File: src/rtl/spi_master_module_if.sv
// Word-side bus of spi_master_module: 4-bit tx handshake plus the captured ack byte.
// The master modport is the word source; the slave modport is the SPI master block itself.
interface spi_master_module_if;
    logic [3:0] tx_data;
    logic       tx_valid;
    logic       tx_ready;
    logic       busy;
    logic [7:0] rx_byte;
    logic       rx_valid;
    logic       ack_err;

    modport master (
        output tx_data, tx_valid,
        input  tx_ready, busy, rx_byte, rx_valid, ack_err
    );

    modport slave (
        input  tx_data, tx_valid,
        output tx_ready, busy, rx_byte, rx_valid, ack_err
    );
endinterface

File: src/rtl/spi_master_module.sv
// SPI mode-0 master: frames a 4-bit word (zero padded to FRAME_BITS) and captures an 8-bit ack.
// Define SPI_MASTER_ACK_CHECK_EN to flag ack bytes that differ from EXPECTED_ACK on ack_err.
module spi_master_module #(
    parameter int unsigned CLK_DIV      = 8,
    parameter int unsigned SS_SETUP     = 4,
    parameter int unsigned FRAME_BITS   = 8,
    parameter int unsigned IDLE_GAP     = 8,
    parameter logic [7:0]  EXPECTED_ACK = 8'h00
) (
    input  logic               clk,
    input  logic               reset,
    spi_master_module_if.slave bus,
    input  logic               miso_in,
    output logic               sclk_out,
    output logic               mosi_out,
    output logic               ss_n_out
);

    typedef enum logic [2:0] {StIdle, StSetup, StLow, StHigh, StHold, StGap} state_e;

    localparam logic [7:0] DivLast   = 8'(CLK_DIV - 1);
    localparam logic [7:0] SetupLast = 8'(SS_SETUP - 1);
    localparam logic [7:0] GapLast   = 8'(IDLE_GAP - 1);
    localparam logic [4:0] BitsTotal = 5'(FRAME_BITS);

    state_e      state;
    logic [7:0]  cnt;
    logic [4:0]  bit_cnt;
    logic [4:0]  bit_cnt_nxt;
    logic [15:0] tx_sr;
    logic [7:0]  rx_sr;
    logic        miso_s1;
    logic        miso_s2;
    logic        tx_ready;
    logic        busy;
    logic [7:0]  rx_byte;
    logic        rx_valid;
`ifdef SPI_MASTER_ACK_CHECK_EN
    logic        ack_err;
`endif

    assign bit_cnt_nxt = bit_cnt + 5'd1;

    always_ff @(posedge clk) begin
        miso_s1 <= miso_in;
        miso_s2 <= miso_s1;
        if (reset) begin
            state    <= StIdle;
            cnt      <= 8'd0;
            bit_cnt  <= 5'd0;
            tx_sr    <= 16'h0000;
            rx_sr    <= 8'h00;
            ss_n_out <= 1'b1;
            sclk_out <= 1'b0;
            mosi_out <= 1'b0;
            tx_ready <= 1'b1;
            busy     <= 1'b0;
            rx_byte  <= 8'h00;
            rx_valid <= 1'b0;
`ifdef SPI_MASTER_ACK_CHECK_EN
            ack_err  <= 1'b0;
`endif
        end else begin
            rx_valid <= 1'b0;
`ifdef SPI_MASTER_ACK_CHECK_EN
            ack_err  <= 1'b0;
`endif
            case (state)
                StIdle: begin
                    if (bus.tx_valid && tx_ready) begin
                        // Word sits MSB-aligned; bits past the nibble shift out as zeros.
                        tx_sr    <= {bus.tx_data, 12'h000};
                        mosi_out <= bus.tx_data[3];
                        rx_sr    <= 8'h00;
                        bit_cnt  <= 5'd0;
                        cnt      <= 8'd0;
                        ss_n_out <= 1'b0;
                        tx_ready <= 1'b0;
                        busy     <= 1'b1;
                        state    <= StSetup;
                    end
                end
                StSetup: begin
                    if (cnt == SetupLast) begin
                        cnt   <= 8'd0;
                        state <= StLow;
                    end else begin
                        cnt <= cnt + 8'd1;
                    end
                end
                StLow: begin
                    if (cnt == DivLast) begin
                        cnt <= 8'd0;
                        if (bit_cnt < 5'd8) begin
                            rx_sr <= {rx_sr[6:0], miso_s2};
                        end
                        sclk_out <= 1'b1;
                        state    <= StHigh;
                    end else begin
                        cnt <= cnt + 8'd1;
                    end
                end
                StHigh: begin
                    if (cnt == DivLast) begin
                        cnt      <= 8'd0;
                        sclk_out <= 1'b0;
                        bit_cnt  <= bit_cnt_nxt;
                        if (bit_cnt_nxt == BitsTotal) begin
                            state <= StHold;
                        end else begin
                            tx_sr    <= tx_sr << 1;
                            mosi_out <= tx_sr[14];
                            state    <= StLow;
                        end
                    end else begin
                        cnt <= cnt + 8'd1;
                    end
                end
                StHold: begin
                    if (cnt == DivLast) begin
                        cnt      <= 8'd0;
                        ss_n_out <= 1'b1;
                        mosi_out <= 1'b0;
                        rx_byte  <= rx_sr;
                        rx_valid <= 1'b1;
`ifdef SPI_MASTER_ACK_CHECK_EN
                        ack_err  <= (rx_sr != EXPECTED_ACK);
`endif
                        state    <= StGap;
                    end else begin
                        cnt <= cnt + 8'd1;
                    end
                end
                StGap: begin
                    if (cnt == GapLast) begin
                        cnt      <= 8'd0;
                        tx_ready <= 1'b1;
                        busy     <= 1'b0;
                        state    <= StIdle;
                    end else begin
                        cnt <= cnt + 8'd1;
                    end
                end
                default: state <= StIdle;
            endcase
        end
    end

    assign bus.tx_ready = tx_ready;
    assign bus.busy     = busy;
    assign bus.rx_byte  = rx_byte;
    assign bus.rx_valid = rx_valid;
`ifdef SPI_MASTER_ACK_CHECK_EN
    assign bus.ack_err  = ack_err;
`else
    assign bus.ack_err  = 1'b0;
    logic unused_ack;
    assign unused_ack = ^EXPECTED_ACK;
`endif

endmodule

File: src/flat_wrapper.sv
// flat-port wrapper written by rule: the top's interface ports become plain ports
module spi_master_module_flat 
#(
    parameter int unsigned CLK_DIV      = 8,
    parameter int unsigned SS_SETUP     = 4,
    parameter int unsigned FRAME_BITS   = 8,
    parameter int unsigned IDLE_GAP     = 8,
    parameter logic [7:0]  EXPECTED_ACK = 8'h00
)
  (clk, reset, miso_in, sclk_out, mosi_out, ss_n_out, bus_tx_data, bus_tx_valid, bus_tx_ready, bus_busy, bus_rx_byte, bus_rx_valid, bus_ack_err);
  spi_master_module_if bus_i ();
  input  logic clk;
  input  logic reset;
  input  logic miso_in;
  output logic sclk_out;
  output logic mosi_out;
  output logic ss_n_out;
  input wire logic [$bits(bus_i.tx_data)-1:0] bus_tx_data;
  input wire logic [$bits(bus_i.tx_valid)-1:0] bus_tx_valid;
  output wire logic [$bits(bus_i.tx_ready)-1:0] bus_tx_ready;
  output wire logic [$bits(bus_i.busy)-1:0] bus_busy;
  output wire logic [$bits(bus_i.rx_byte)-1:0] bus_rx_byte;
  output wire logic [$bits(bus_i.rx_valid)-1:0] bus_rx_valid;
  output wire logic [$bits(bus_i.ack_err)-1:0] bus_ack_err;
  assign bus_i.tx_data = bus_tx_data;
  assign bus_i.tx_valid = bus_tx_valid;
  assign bus_tx_ready = bus_i.tx_ready;
  assign bus_busy = bus_i.busy;
  assign bus_rx_byte = bus_i.rx_byte;
  assign bus_rx_valid = bus_i.rx_valid;
  assign bus_ack_err = bus_i.ack_err;
  spi_master_module #(.CLK_DIV(CLK_DIV), .SS_SETUP(SS_SETUP), .FRAME_BITS(FRAME_BITS), .IDLE_GAP(IDLE_GAP), .EXPECTED_ACK(EXPECTED_ACK)) u_core (.clk(clk), .reset(reset), .bus(bus_i), .miso_in(miso_in), .sclk_out(sclk_out), .mosi_out(mosi_out), .ss_n_out(ss_n_out));
endmodule
File: config.mk
export PLATFORM = ihp-sg13g2
export DESIGN_NAME = spi_master_module_flat
export DESIGN_NICKNAME = d
export VERILOG_FILES = /design/src/rtl/spi_master_module_if.sv /design/src/rtl/spi_master_module.sv /design/src/flat_wrapper.sv
export SDC_FILE = /design/constraint.sdc
export NUM_CORES = 1
export LEC_CHECK = 0
export BUFFER_PORTS_ARGS = -buffer_cell sg13g2_buf_2
export CORE_MARGIN = 25
export CORE_UTILIZATION = 51
export DETAILED_ROUTE_END_ITERATION = 7
export GPL_TIMING_DRIVEN = 0
export PLACE_DENSITY = 0.72
export SLEW_MARGIN = 20
export SYNTH_ARGS = -nofsm -noshare
export SYNTH_HDL_FRONTEND = slang
export SYNTH_SLANG_ARGS = --single-unit
export TNS_END_PERCENT = 100
File: constraint.sdc
create_clock -name clk -period 2.8 [get_ports clk]
set_input_delay 0.84 -clock clk [delete_from_list [all_inputs] [get_ports clk]]
set_output_delay 0.84 -clock clk [all_outputs]
set_load 0.005 [all_outputs]
Word level (Yosys, flattened, before mapping)
Index checks and enable logic that the tools add are counted.
{"block": "word_totals", "input_bits": 8, "reg_bits": 55, "output_inout_bits": 15, "word_cells": 90}
{"block": "classes", "muxes": 35, "add_sub_neg": 2, "eq_ne": 16, "reduce_logical": 21, "bitwise": 1, "n_lt_le_gt_ge": 1}
{"cell": "$mux W15", "count": 3}
{"cell": "$mux W8", "count": 5}
{"cell": "$pmux W15 S2", "count": 1}
{"cell": "$pmux W8 S3", "count": 1}
{"cell": "$mux W3", "count": 7}
{"cell": "$pmux W3 S6", "count": 1}
{"cell": "$pmux W8 S2", "count": 1}
{"cell": "$ne A2 B1 Y1 const B", "count": 7}
{"cell": "$reduce_and A3 Y1", "count": 4}
{"cell": "$mux W5", "count": 2}
{"cell": "$pmux W5 S2", "count": 1}
{"cell": "$reduce_bool A2 Y1", "count": 5}
{"cell": "$add A8 B1 Y8 const B", "count": 1}
{"cell": "$eq A8 B2 Y1 const B", "count": 1}
{"cell": "$eq A8 B3 Y1 const B", "count": 1}
{"cell": "$mux W1", "count": 8}
{"cell": "$pmux W1 S2", "count": 4}
{"cell": "$reduce_and A4 Y1", "count": 2}
{"cell": "$eq A3 B2 Y1 const B", "count": 2}
{"cell": "$eq A3 B3 Y1 const B", "count": 2}
{"cell": "$reduce_and A6 Y1", "count": 1}
{"cell": "$reduce_bool A3 Y1", "count": 2}
{"cell": "$add A5 B1 Y5 const B", "count": 1}
{"cell": "$eq A5 B4 Y1 const B", "count": 1}
{"cell": "11 further kinds", "count": 12}

Longest topological paths before layout
Gate-level depths: netlist of the first run.
{"block": "logic_depth", "word_depth": 5, "ltp_mapped": 8}

Worst setup path before layout of the first run
OpenSTA, ideal clock, no wires.
{"block": "synth_timing", "kind": "input port to flip-flop", "from": "input port bus_tx_valid", "to": "register u_core.rx_sr[0]", "t_arrival_ns": 1.519, "slack_ns": 1.155, "setup_time_ns": 0.126, "n_path_buf": 2, "path_stages": 7, "path_cell_list": "nand2_1 -> nand2b_2 -> a22oi_1 -> buf_2 -> buf_8 -> nand3_1 -> a21oi_1"}
{"block": "synth_between", "elab_chain_len": 3}
{"item": "start: declaration", "line_no": "flat_wrapper.sv:19", "text": "input wire logic [$bits(bus_i.tx_valid)-1:0] bus_tx_valid;"}
{"item": "$logic_and A1 B1 Y1", "line_no": "spi_master_module.sv:70", "text": "if (bus.tx_valid && tx_ready) begin"}
{"item": "$ne A2 B1 Y1 (no line)"}
{"item": "$reduce_and A4 Y1 (no line)"}
{"item": "end signal: assignment", "line_no": "spi_master_module.sv:95", "text": "rx_sr <= {rx_sr[6:0], miso_s2};"}
{"item": "end: declaration", "line_no": "spi_master_module.sv:31", "text": "logic [7:0] rx_sr;"}
Every way passes these cells.
A chain may end at the register's enable or synchronous reset.

Worst setup path after layout of the first run
Ends and elaborated chain as after synthesis.

==> results of run 1 <==
per-stage QoR:
step / cell area [um^2] / instances / util (%) / power (mW)
global placement: 4618 / 307 / 59.49 / 0.9347
detailed placement: 4690 / 317 / 60.43 / 0.9378
CTS: 4848 / 331 / 62.46 / 1.202
global route: 4848 / 331 / 62.46 / 1.236
finish: 4848 / 331 / 62.46 / 1.191
floorplan: 4436 / 287 / - / 0.9137
final cells by class:
cell class / instances / area [um^2] / area share, %
Buffer: 14 / 159.7 / 3.293
Clock buffer: 9 / 130.6 / 2.695
Clock inverter: 5 / 27.22 / 0.5614
Inverter: 9 / 48.99 / 1.010
Multi-Input combinational cell: 177 / 1802 / 37.16
Sequential cell: 43 / 2107 / 43.45
Tie cell: 44 / 319.3 / 6.587
Timing Repair Buffer: 30 / 254.0 / 5.240
flip-flops by register name (all words and copies together), names as in the netlist, 3 cells and up:
name	count
u_core.bus.rx_byte	8
u_core.tx_sr	3
u_core.bit_cnt	5
u_core.rx_sr	8
u_core.state	3
u_core.cnt	8
critical path, cell delays in order:
cell,delay (ns)
sg13g2_buf_2,0.06
sg13g2_nand2_1,0.14
sg13g2_nand2b_2,0.19
sg13g2_a22oi_1,0.10
sg13g2_buf_2,0.15
sg13g2_buf_8,0.09
sg13g2_buf_1,0.15
sg13g2_nand3_1,0.11
sg13g2_a21oi_1,0.09
cell usage in the layout, fill, tap and decap left out, types with 4 or more instances in the layout:
cell,synthesis,layout
sg13g2_mux2_1,4,4
sg13g2_a21o_1,10,10
sg13g2_nor3_1,4,4
sg13g2_xor2_1,5,5
sg13g2_nand3_1,17,17
sg13g2_nand2_1,13,13
sg13g2_and2_1,11,11
sg13g2_nor2b_1,7,7
sg13g2_nor2_1,20,20
sg13g2_buf_4,3,12
sg13g2_tiehi,1,43
sg13g2_buf_2,2,22
sg13g2_a21oi_1,26,26
sg13g2_inv_1,9,14
sg13g2_nand4_1,6,6
sg13g2_a221oi_1,4,4
sg13g2_dfrbpq_1,43,43
sg13g2_o21ai_1,8,8
sg13g2_or3_1,5,5
sg13g2_nand2b_1,14,14
sg13g2_buf_1,7,17
worst paths after layout:
path / to / startpoint / depth (start not counted) / slack (ns)
worst max-delay path: u_core.rx_sr[0] / bus_tx_valid / 9 / 0.99
worst min register to register: u_core.miso_s2 / u_core.miso_s1 / 0 / 0.20
worst max register to register: u_core.rx_sr[0] / u_core.cnt[2] / 8 / 1.20
worst min-delay path: u_core.miso_s2 / u_core.miso_s1 / 0 / 0.20
cells by family after synthesis:
group | count (synthesis)
xor+xnor | 7
buf+inv | 23
flops | 43
other cells | 2
mux | 4
compound gates | 51
simple gates | 115
routing by layer:
| metal | vias to the layer above | part of all wire, % |
|---|---|---|
| Metal5 | - | 0.43 |
| Metal4 | 2 | 1.4 |
| Metal3 | 19 | 44 |
| Metal2 | 778 | 54 |
| Metal1 | 1006 | - |
power breakdown:
part	switching, mW	internal, mW	total (mW)
Combinational	0.0463	0.0337	0.0800
Clock	0.140	0.123	0.264
Sequential	0.00636	0.841	0.848
Total	0.193	0.998	1.19
==> metrics.log, run 1 <==
INFO  metric yosys-top-cells-count = 43 x sg13g2_dfrbpq_1, 26 x sg13g2_a21oi_1, 20 x sg13g2_nor2_1
INFO  metric layout_min_cycle_time = 1.811 ns
INFO  metric ys_seq_area_share = 50.99%
INFO  metric avgRoutedWirePerCell = 21.15 um
INFO  metric relSlewSlack = 86.08%
INFO  metric fraction_of_layout_instances_using_a_drive_strength_above_1 = 13.60%
INFO  metric io_pins = 23
INFO  metric static-leakage-power = 201.7 nW
INFO  metric num_tap_cells = 0
INFO  metric timing.final.crit_share = 64.69%
INFO  metric number_of_warnings_issued_by_yosys = 1
INFO  metric initialDrtViolationCount = 133
INFO  metric number_of_gates_resized_after_cts = 0
INFO  metric area_delta_synth_final = 17.35%
INFO  metric cts_sinks = 43
INFO  metric grt_antenna_before_repair = 0
INFO  metric gp_congestion = 0.4797
INFO  metric timing.critical_path.fanout_max = 8
INFO  metric cts_made_buffers = 9
INFO  metric max_capacitance_violation_count = 0
INFO  metric postSynth.topFlopCell = sg13g2_dfrbpq_1
INFO  metric vias_per_cell = around 5.5
INFO  metric max_slew.worst_pin.slew = between 0.3 and 0.4 ns
INFO  metric synth_mux_area_share = 1.757%
INFO  metric worstSkewPairLatency = 0.23 ns
INFO  metric initial_core_util = 53.23%
INFO  metric grt_pass1_wl = 11100 um
INFO  metric nFillCells = 412
INFO  metric setup_ws = 0.9888 ns
INFO  metric number_of_unique_standard_cell_types_used_by_synthesis = 37
INFO  metric clock_tree.htree_level_count = 3
INFO  metric total_drc_errors_in_the_routed_layout = 0
INFO  metric via_count = about 1800
INFO  metric wl_metal3 = 3075 um
INFO  metric buffer_ports.inserted = 20
INFO  metric synthesis_stage_register_bit_count = between 40 and 50
INFO  metric synth_simple_gate_area_share = 26.57%
INFO  metric synth_top_area_share = slightly above 50%
INFO  metric setup.worst_path.start_class = input port
INFO  metric ranking_of_synthesized_cells_by_area = sg13g2_dfrbpq_1 51%, sg13g2_a21oi_1 5.7%, sg13g2_nand3_1 3.7%
INFO  metric drt_wl_total = 7001 um
INFO  metric die_h = around 140 um
INFO  metric postRouteAntennaNets = 0
INFO  metric rows = 23
INFO  metric chipWidth = 140.0 um
INFO  metric cts.reportedPaths.clkPinSlew = 0.04 ns
INFO  metric detailed_place_hpwl = 5343 um
INFO  metric criticalPathCategory = in -> reg
INFO  metric first_global_vias = 1852
INFO  metric use_metal2 = around an eighth
INFO  metric total_congestion_overflow_after_global_routing = 0
INFO  metric finalSetupTns = 0 ns
INFO  metric synth_comb_area_leader = simple AND/OR/NAND/NOR gates
INFO  metric synth_compound_gate_area_share = 12.82%
INFO  metric timing.fmax = 552.1 MHz
INFO  metric synth_xor_area_share = 2.459%
INFO  metric track_usage = 5.125%
INFO  metric crit_required = 2.90 ns
INFO  metric clockRootBuffer = sg13g2_buf_4
INFO  metric post_synth_inst_count = 245
INFO  metric synth_area_per_cell = 16.86 um^2
INFO  metric metal2_length = about 3800 um
INFO  metric metal4_usage = 0%
INFO  metric worstPathArrival = 1.91 ns
INFO  metric timing_hold_violations_final = 0
INFO  metric n_diodes = 0
INFO  metric metal4_wirelength = between 90 and 100 um
INFO  metric drv_fanout = 0
INFO  metric core-area = 7762 um^2
INFO  metric power.density = roughly 250 nW/um^2
INFO  metric synth_most_common_cell = sg13g2_dfrbpq_1
INFO  metric pre_cts_ws = 0.7434 ns
INFO  metric synthesis.area = 4131 um^2
INFO  metric max-vdd-ir-drop = 0.004753 V
INFO  metric die_area = 19600 um^2
INFO  metric critical_path.endpoint_type = flip-flop
INFO  metric cts_hold_buffers = 0
INFO  metric min-delay-path-class = reg -> reg
INFO  metric rsz_0062_raised_after_global_routing = false
INFO  metric final_nets = 336
INFO  metric grt_use_metal3 = 8.270%
INFO  metric hold-worst-slack = 0.2023 ns
INFO  metric fin_skew = 0.005534 ns
INFO  metric finalMaxSlewViolations = 0
INFO  metric cts_tree = built
INFO  metric grt_max_degree = 9
INFO  metric synth_top_cell_by_area = sg13g2_dfrbpq_1
INFO  metric outcome = complete, no violations
INFO  metric ctsLongestPathBuffers = 2
INFO  metric setup_viol = 0
INFO  metric firstDrtPassIters = 4
INFO  metric post_cts.repair.setup_buffers = 0
INFO  metric globalRoute.busiestLayer = Metal2
Power figures use the tool's default switching activity.
==> run 2: changes to the inputs <==
- clock period: 2.8 -> 1.7 ns (I/O delays scaled with it)
==> metrics.log, run 2 (synthesis gave the netlist of run 1 again) <==
INFO  metric outcome = complete, no violations
INFO  metric setup_viol = 0 (unchanged)
INFO  metric cts.reportedPaths.clkPinSlew = 0.05 ns (about the same)
INFO  metric avgRoutedWirePerCell = 21.32 um (+0.79%)
INFO  metric leading_cell_types_in_the_layout_fill_and_taps_excluded = 43 x sg13g2_dfrbpq_1, 43 x sg13g2_tiehi, 26 x sg13g2_a21oi_1
INFO  metric n_diodes = 0 (unchanged)
INFO  metric finalSetupTns = 0 ns (unchanged)
INFO  metric placed_cells_incl_taps = 317 (unchanged)
INFO  metric post_layout_nonfiller_instances = 334 (+0.91%)
INFO  metric firstDrtPassIters = 4 (unchanged)
INFO  metric critical_path.endpoint_type = flip-flop
INFO  metric die_h = 140.0 um (unchanged)
INFO  metric initial_core_util = 53.23% (unchanged)
INFO  metric grt_antenna_before_repair = 0 (unchanged)
INFO  metric detailed_place_hpwl = 5343 um (unchanged)
INFO  metric max-vdd-ir-drop = 0.009894 V (+110%)
INFO  metric metal4_wirelength = 147 um (+48%)
INFO  metric track_usage = 5.125% (unchanged)
INFO  metric layout.area.seq = 2107 um^2 (unchanged)
INFO  metric rsz_0062_raised_after_global_routing = false
INFO  metric rows = 23 (unchanged)
INFO  metric timing.final.crit_share = 89.35%
INFO  metric io_pins = 23 (unchanged)
INFO  metric top_regs = u_core.bus.rx_byte x8, u_core.cnt x8, u_core.rx_sr x8
INFO  metric power.density = 402.0 nW/um^2 (+64%)
INFO  metric num_tap_cells = 0 (unchanged)
INFO  metric vias_per_cell = 5.521 (+1.2%)
INFO  metric cts_sinks = 43 (unchanged)
INFO  metric worstPathArrival = 1.62 ns (-0.29 ns)
INFO  metric clockRootBuffer = sg13g2_buf_4
INFO  metric min-delay-path-class = reg -> reg
INFO  metric via_count = 1844 (+2.2%)
INFO  metric clock_tree.htree_level_count = 3 (unchanged)
INFO  metric layout_min_cycle_time = 1.519 ns
INFO  metric initialDrtViolationCount = 114 (-14%)
INFO  metric drt_wl_total = 7120 um (+1.7%)
INFO  metric fraction_of_layout_instances_using_a_drive_strength_above_1 = 14.37% (+0.78 points)
INFO  metric wl_metal3 = 3142 um (+2.2%)
INFO  metric crit_required = 1.80 ns (-1.10 ns)
INFO  metric cts_hold_buffers = 0 (unchanged)
INFO  metric criticalPathCategory = reg -> reg
INFO  metric timing.critical_path.fanout_max = 8 (unchanged)
INFO  metric multiInputGateArea = 1813 um^2 (+0.60%)
INFO  metric first_global_vias = 1852 (unchanged)
INFO  metric timing_hold_violations_final = 0 (unchanged)
INFO  metric drv_fanout = 0 (unchanged)
INFO  metric finalMaxSlewViolations = 0 (unchanged)
INFO  metric relSlewSlack = 87.29% (+1.2 points)
INFO  metric cts_made_buffers = 9 (unchanged)
INFO  metric worstSkewPairLatency = 0.23 ns (about the same)
INFO  metric max_slew.worst_pin.slew = 0.3188 ns (-0.03017 ns)
INFO  metric total_drc_errors_in_the_routed_layout = 0 (unchanged)
INFO  metric setup.worst_path.start_class = flip-flop
INFO  metric metal2_length = 3831 um (+0.95%)
INFO  metric gp_congestion = 0.4797 (unchanged)
INFO  metric total_congestion_overflow_after_global_routing = 0 (unchanged)
INFO  metric ctsLongestPathBuffers = 2 (unchanged)
INFO  metric post-layout-total-power = 1.965 mW (+65%)
INFO  metric finalCoreUtilization = 62.97% (+0.51 points)
INFO  metric max_capacitance_violation_count = 0 (unchanged)
INFO  metric grt_max_degree = 9 (unchanged)
INFO  metric buffer_ports.inserted = 20 (unchanged)
INFO  metric grt_pass1_wl = 11100 um (unchanged)
INFO  metric cts_tree = built
INFO  metric nFillCells = 409 (-0.73%)
INFO  metric die_area = 19600 um^2 (unchanged)
INFO  metric postRouteAntennaNets = 0 (unchanged)
INFO  metric core-area = 7762 um^2 (unchanged)
INFO  metric chipWidth = 140.0 um (unchanged)
INFO  metric fin_skew = 0.005800 ns (+0.0002661 ns)
INFO  metric area_delta_synth_final = 18.31%
INFO  metric timing.fmax = 658.3 MHz
INFO  metric final_nets = 339 (+0.89%)
INFO  metric static-leakage-power = 200.0 nW (-0.83%)
==> run 2: worst paths after layout <==
path         slack [ns]              end  cells after the start       startpoint
max                0.18  u_core.rx_sr[0]                     10  u_core.state[1]
min                0.20   u_core.miso_s2                      0   u_core.miso_s1
max reg2reg        0.18  u_core.rx_sr[0]                     10  u_core.state[1]
min reg2reg        0.20   u_core.miso_s2                      0   u_core.miso_s1
==> run 2: final cells by class <==
type                            instances  share of cell area [%]
Multi-Input combinational cell        177                   37.08
Tie cell                               44                   6.533
Sequential cell                        43                   43.10
Clock buffer                            9                   2.673
Timing Repair Buffer                   33                   5.791
Clock inverter                          5                  0.5568
Inverter                                9                   1.002
Buffer                                 14                   3.267
==> run 2: repair_timing <==
| item | 4_1_cts | 5_1_grt |
|---|---|---|
| setup endpoints to repair | 0 | 6 |
| setup buffers | 0 | 3 |
| resized for setup | 0 | 2 |
==> run 2: layer usage <==
metal,global-route usage (%),share of wire (%),up-vias
Metal3,8.270,44,30
Metal2,12.74,54,802
Metal5,0,0,-
Metal1,-,-,1012
Metal4,0,2.1,0
==> run 2: power by group <==
group	total, mW	switching, mW	internal (mW)
Combinational	0.133	0.0769	0.0560
Sequential	1.40	0.0106	1.39
Clock	0.436	0.232	0.203
==> run 2: worst max-delay path: stages, from the launching register on <==
cell,delay [ns]
sg13g2_dfrbpq_1,0.25
sg13g2_nor2b_2,0.19
sg13g2_and2_1,0.12
sg13g2_buf_2,0.08
sg13g2_buf_1,0.15
sg13g2_a22oi_1,0.08
sg13g2_buf_2,0.13
sg13g2_buf_8,0.09
sg13g2_buf_1,0.13
sg13g2_nand2b_1,0.11
sg13g2_a21oi_1,0.07
==> run 2: per-stage QoR <==
step	instance area (um^2)	setup WS, ns	hold WS, ns
floorplan	4436	0.3849	0.1836
CTS	4848	0.05823	0.2049
finish	4888	0.1810	0.2023
global placement	4618	0.1386	0.1854
global route	4888	0.06151	0.2109
detailed placement	4690	-0.02658	0.1920
==> run 3: changes to the inputs <==
- HOLD_SLACK_MARGIN: not set -> 0.06
- SETUP_SLACK_MARGIN: not set -> 0.4
==> metrics.log, run 3 (synthesis gave the netlist of run 1 again) <==
INFO  metric layout.area.seq = 2121 um^2 (+0.69%)
INFO  metric relSlewSlack = 90.83% (+3.5 points)
INFO  metric vias_per_cell = 5.579 (+1.1%)
INFO  metric chipWidth = 140.0 um (unchanged)
INFO  metric critical_path.endpoint_type = flip-flop
INFO  metric firstDrtPassIters = 4 (unchanged)
INFO  metric multiInputGateArea = 1829 um^2 (+0.90%)
INFO  metric max_capacitance_violation_count = 0 (unchanged)
INFO  metric clock_power_share = 21.9% (-0.3 points)
INFO  metric first_global_vias = 1897 (+2.4%)
INFO  metric power_report.internal_total = 1.664 mW (+1.2%)
INFO  metric criticalPathCategory = in -> reg
INFO  metric initial_core_util = 53.23% (unchanged)
INFO  metric die_h = 140.0 um (unchanged)
INFO  metric postRouteAntennaNets = 0 (unchanged)
INFO  metric rows = 23 (unchanged)
INFO  metric ctsLongestPathBuffers = 2 (unchanged)
INFO  metric terminus_of_the_critical_flop_to_flop_path = u_core.rx_sr[5]
INFO  metric reg2reg_slack = 0.45 ns (+0.27 ns)
INFO  metric grt_pass1_wl = 11630 um (+4.7%)
INFO  metric io_pins = 23 (unchanged)
INFO  metric combinationalPowerShare = 8.1% (+1.3 points)
INFO  metric track_usage = 5.341% (+0.22 points)
INFO  metric fraction_of_layout_instances_using_a_drive_strength_above_1 = 20.61% (+6.2 points)
INFO  metric max_slew.worst_pin.slew = 0.2299 ns (-0.08883 ns)
INFO  metric hold-worst-slack = 0.2001 ns (-0.002160 ns)
INFO  metric r2r.worst_path.cells = 10 (unchanged)
INFO  metric crit_end = u_core.rx_sr[5]
INFO  metric hp-start = u_core.miso_s1
INFO  metric finalSetupTns = 0 ns (unchanged)
INFO  metric cp-startpoint = bus_tx_valid
INFO  metric nFillCells = 402 (-1.7%)
INFO  metric post_dp_cell_area = 4694 um^2 (about the same)
INFO  metric grt_antenna_before_repair = 0 (unchanged)
INFO  metric final_nets = 364 (+7.4%)
INFO  metric power.density = 385.6 nW/um^2 (-4.1%)
INFO  metric gp_congestion = 0.4811 (+0.29%)
INFO  metric finalCoreUtilization = 66.62% (+3.6 points)
INFO  metric detailed_place_hpwl = 5383 um (+0.74%)
INFO  metric cts.reportedPaths.clkPinSlew = 0.04 ns (about the same)
INFO  metric via_count = 2003 (+8.6%)
INFO  metric fin_skew = 0.007432 ns (+0.001632 ns)
INFO  metric cts_tree = built
INFO  metric total_drc_errors_in_the_routed_layout = 0 (unchanged)
INFO  metric leading_cell_types_in_the_layout_fill_and_taps_excluded = 43 x sg13g2_tiehi, 35 x sg13g2_dfrbpq_1, 32 x sg13g2_buf_1
INFO  metric power_switching = 0.3296 mW (+3.0%)
INFO  metric avgRoutedWirePerCell = 21.36 um (+0.22%)
INFO  metric outcome = complete, no violations
INFO  metric layout_min_cycle_time = 1.276 ns (-0.2428 ns)
INFO  metric buffer_ports.inserted = 20 (unchanged)
INFO  metric clockRootBuffer = sg13g2_buf_4
INFO  metric timing.final.crit_share = 75.07% (-14 points)
INFO  metric timing_hold_violations_final = 0 (unchanged)
INFO  metric setup.worst_path.start_class = input port
INFO  metric r2r_start = u_core.cnt[4]
INFO  metric rsz_0062_raised_after_global_routing = true
INFO  metric mostFrequentLayoutCell = sg13g2_tiehi
INFO  metric cts_hold_buffers = 0 (unchanged)
INFO  metric post_layout_nonfiller_instances = 359 (+7.5%)
INFO  metric n_diodes = 0 (unchanged)
INFO  metric setup_viol = 0 (unchanged)
INFO  metric cts_sinks = 43 (unchanged)
INFO  metric crit_required = 1.80 ns (about the same)
INFO  metric grt_max_degree = 9 (unchanged)
INFO  metric final_standard_cell_area_without_fillers = 5171 um^2 (+5.8%)
INFO  metric worstPathArrival = 1.38 ns (-0.24 ns)
INFO  metric num_tap_cells = 0 (unchanged)
INFO  metric timing.fmax = 783.6 MHz (+19%)
INFO  metric min-delay-path-class = reg -> reg
INFO  metric static-leakage-power = 185.6 nW (-7.2%)
INFO  metric finalMaxSlewViolations = 0 (unchanged)
INFO  metric area_delta_synth_final = 25.16%
INFO  metric max-vdd-ir-drop = 0.003741 V (-62%)
INFO  metric placed_cells_incl_taps = 317 (unchanged)
INFO  metric seq_power_share = 70.1% (-1.0 points)
INFO  metric power.switching_fraction = 16.53% (+0.25 points)
INFO  metric total_congestion_overflow_after_global_routing = 0 (unchanged)
INFO  metric core-area = 7762 um^2 (unchanged)
INFO  metric drv_fanout = 0 (unchanged)
INFO  metric drt_wl_total = 7670 um (+7.7%)
INFO  metric timing.critical_path.fanout_max = 8 (unchanged)
INFO  metric die_area = 19600 um^2 (unchanged)
INFO  metric initialDrtViolationCount = 150 (+32%)
INFO  metric clock_tree.htree_level_count = 3 (unchanged)
INFO  metric top_regs = u_core.bus.rx_byte x8, u_core.cnt x8, u_core.rx_sr x8
INFO  metric worstSkewPairLatency = 0.24 ns (about the same)
INFO  metric cts_made_buffers = 9 (unchanged)
[run 3: final cells by class]
| cell class | count | share of cell area (%) |
|---|---|---|
| timing repair buffer | 58 | 10.14 |
| sequential | 43 | 41.02 |
| buffer | 14 | 3.228 |
| inverter | 9 | 1.018 |
| clock buffer | 9 | 2.526 |
| clock inverter | 5 | 0.5263 |
| tie | 44 | 6.175 |
| multi-input combinational | 177 | 35.37 |
[run 3: worst max-delay path: stages]
cell and delay (ns):
sg13g2_buf_2 0.07, sg13g2_nand2_2 0.10, sg13g2_nand2b_2 0.14, sg13g2_a22oi_1 0.08
sg13g2_buf_2 0.11, sg13g2_buf_8 0.07, sg13g2_buf_4 0.10, sg13g2_nand3_1 0.09
sg13g2_a21oi_1 0.09
[run 3: stage by stage]
step | setup slack [ns] | power [mW]
after floorplan | 0.4321 | 1.505
after global placement | 0.2018 | 1.540
after detailed placement | 0.02344 | 1.547
after CTS | 0.3959 | 1.992
after global routing | 0.3793 | 2.064
final | 0.4238 | 1.994
[run 3: power groups by stage]
stage	clock (mW)	sequential (mW)	combinational, mW
global placement	0	1.41	0.126
detailed placement	0	1.42	0.132
global route	0.492	1.40	0.176
CTS	0.451	1.40	0.143
finish	0.436	1.40	0.161
floorplan	0	1.41	0.0934
[run 3: timing repair]
item / 4_1_cts / 5_1_grt
resized for setup: 17 / 16
endpoints found under the setup margin: 27 / 31
pin swaps: 5 / 11
setup buffers: 14 / 14
[run 3: how the worst min path moves through the flow]
stage / end / cells after the start / slack (ns)
after floorplan: u_core.miso_s2 / 0 / 0.18
after global placement: u_core.miso_s2 / 0 / 0.19
after detailed placement: u_core.miso_s2 / 0 / 0.19
after CTS: u_core.miso_s2 / 0 / 0.20
after global routing: u_core.miso_s2 / 0 / 0.21
final: u_core.miso_s2 / 0 / 0.20
[run 3: metal layers]
layer | part of all wire (%) | vias to the layer above | wire length (um) | global-route usage (%)
Metal4 | 4.3 | 0 | 332 | 0.09456
Metal2 | 51 | 862 | 3937 | 13.19
Metal1 | - | 1071 | - | -
Metal3 | 44 | 70 | 3401 | 8.613
Metal5 | 0 | - | 0 | 0
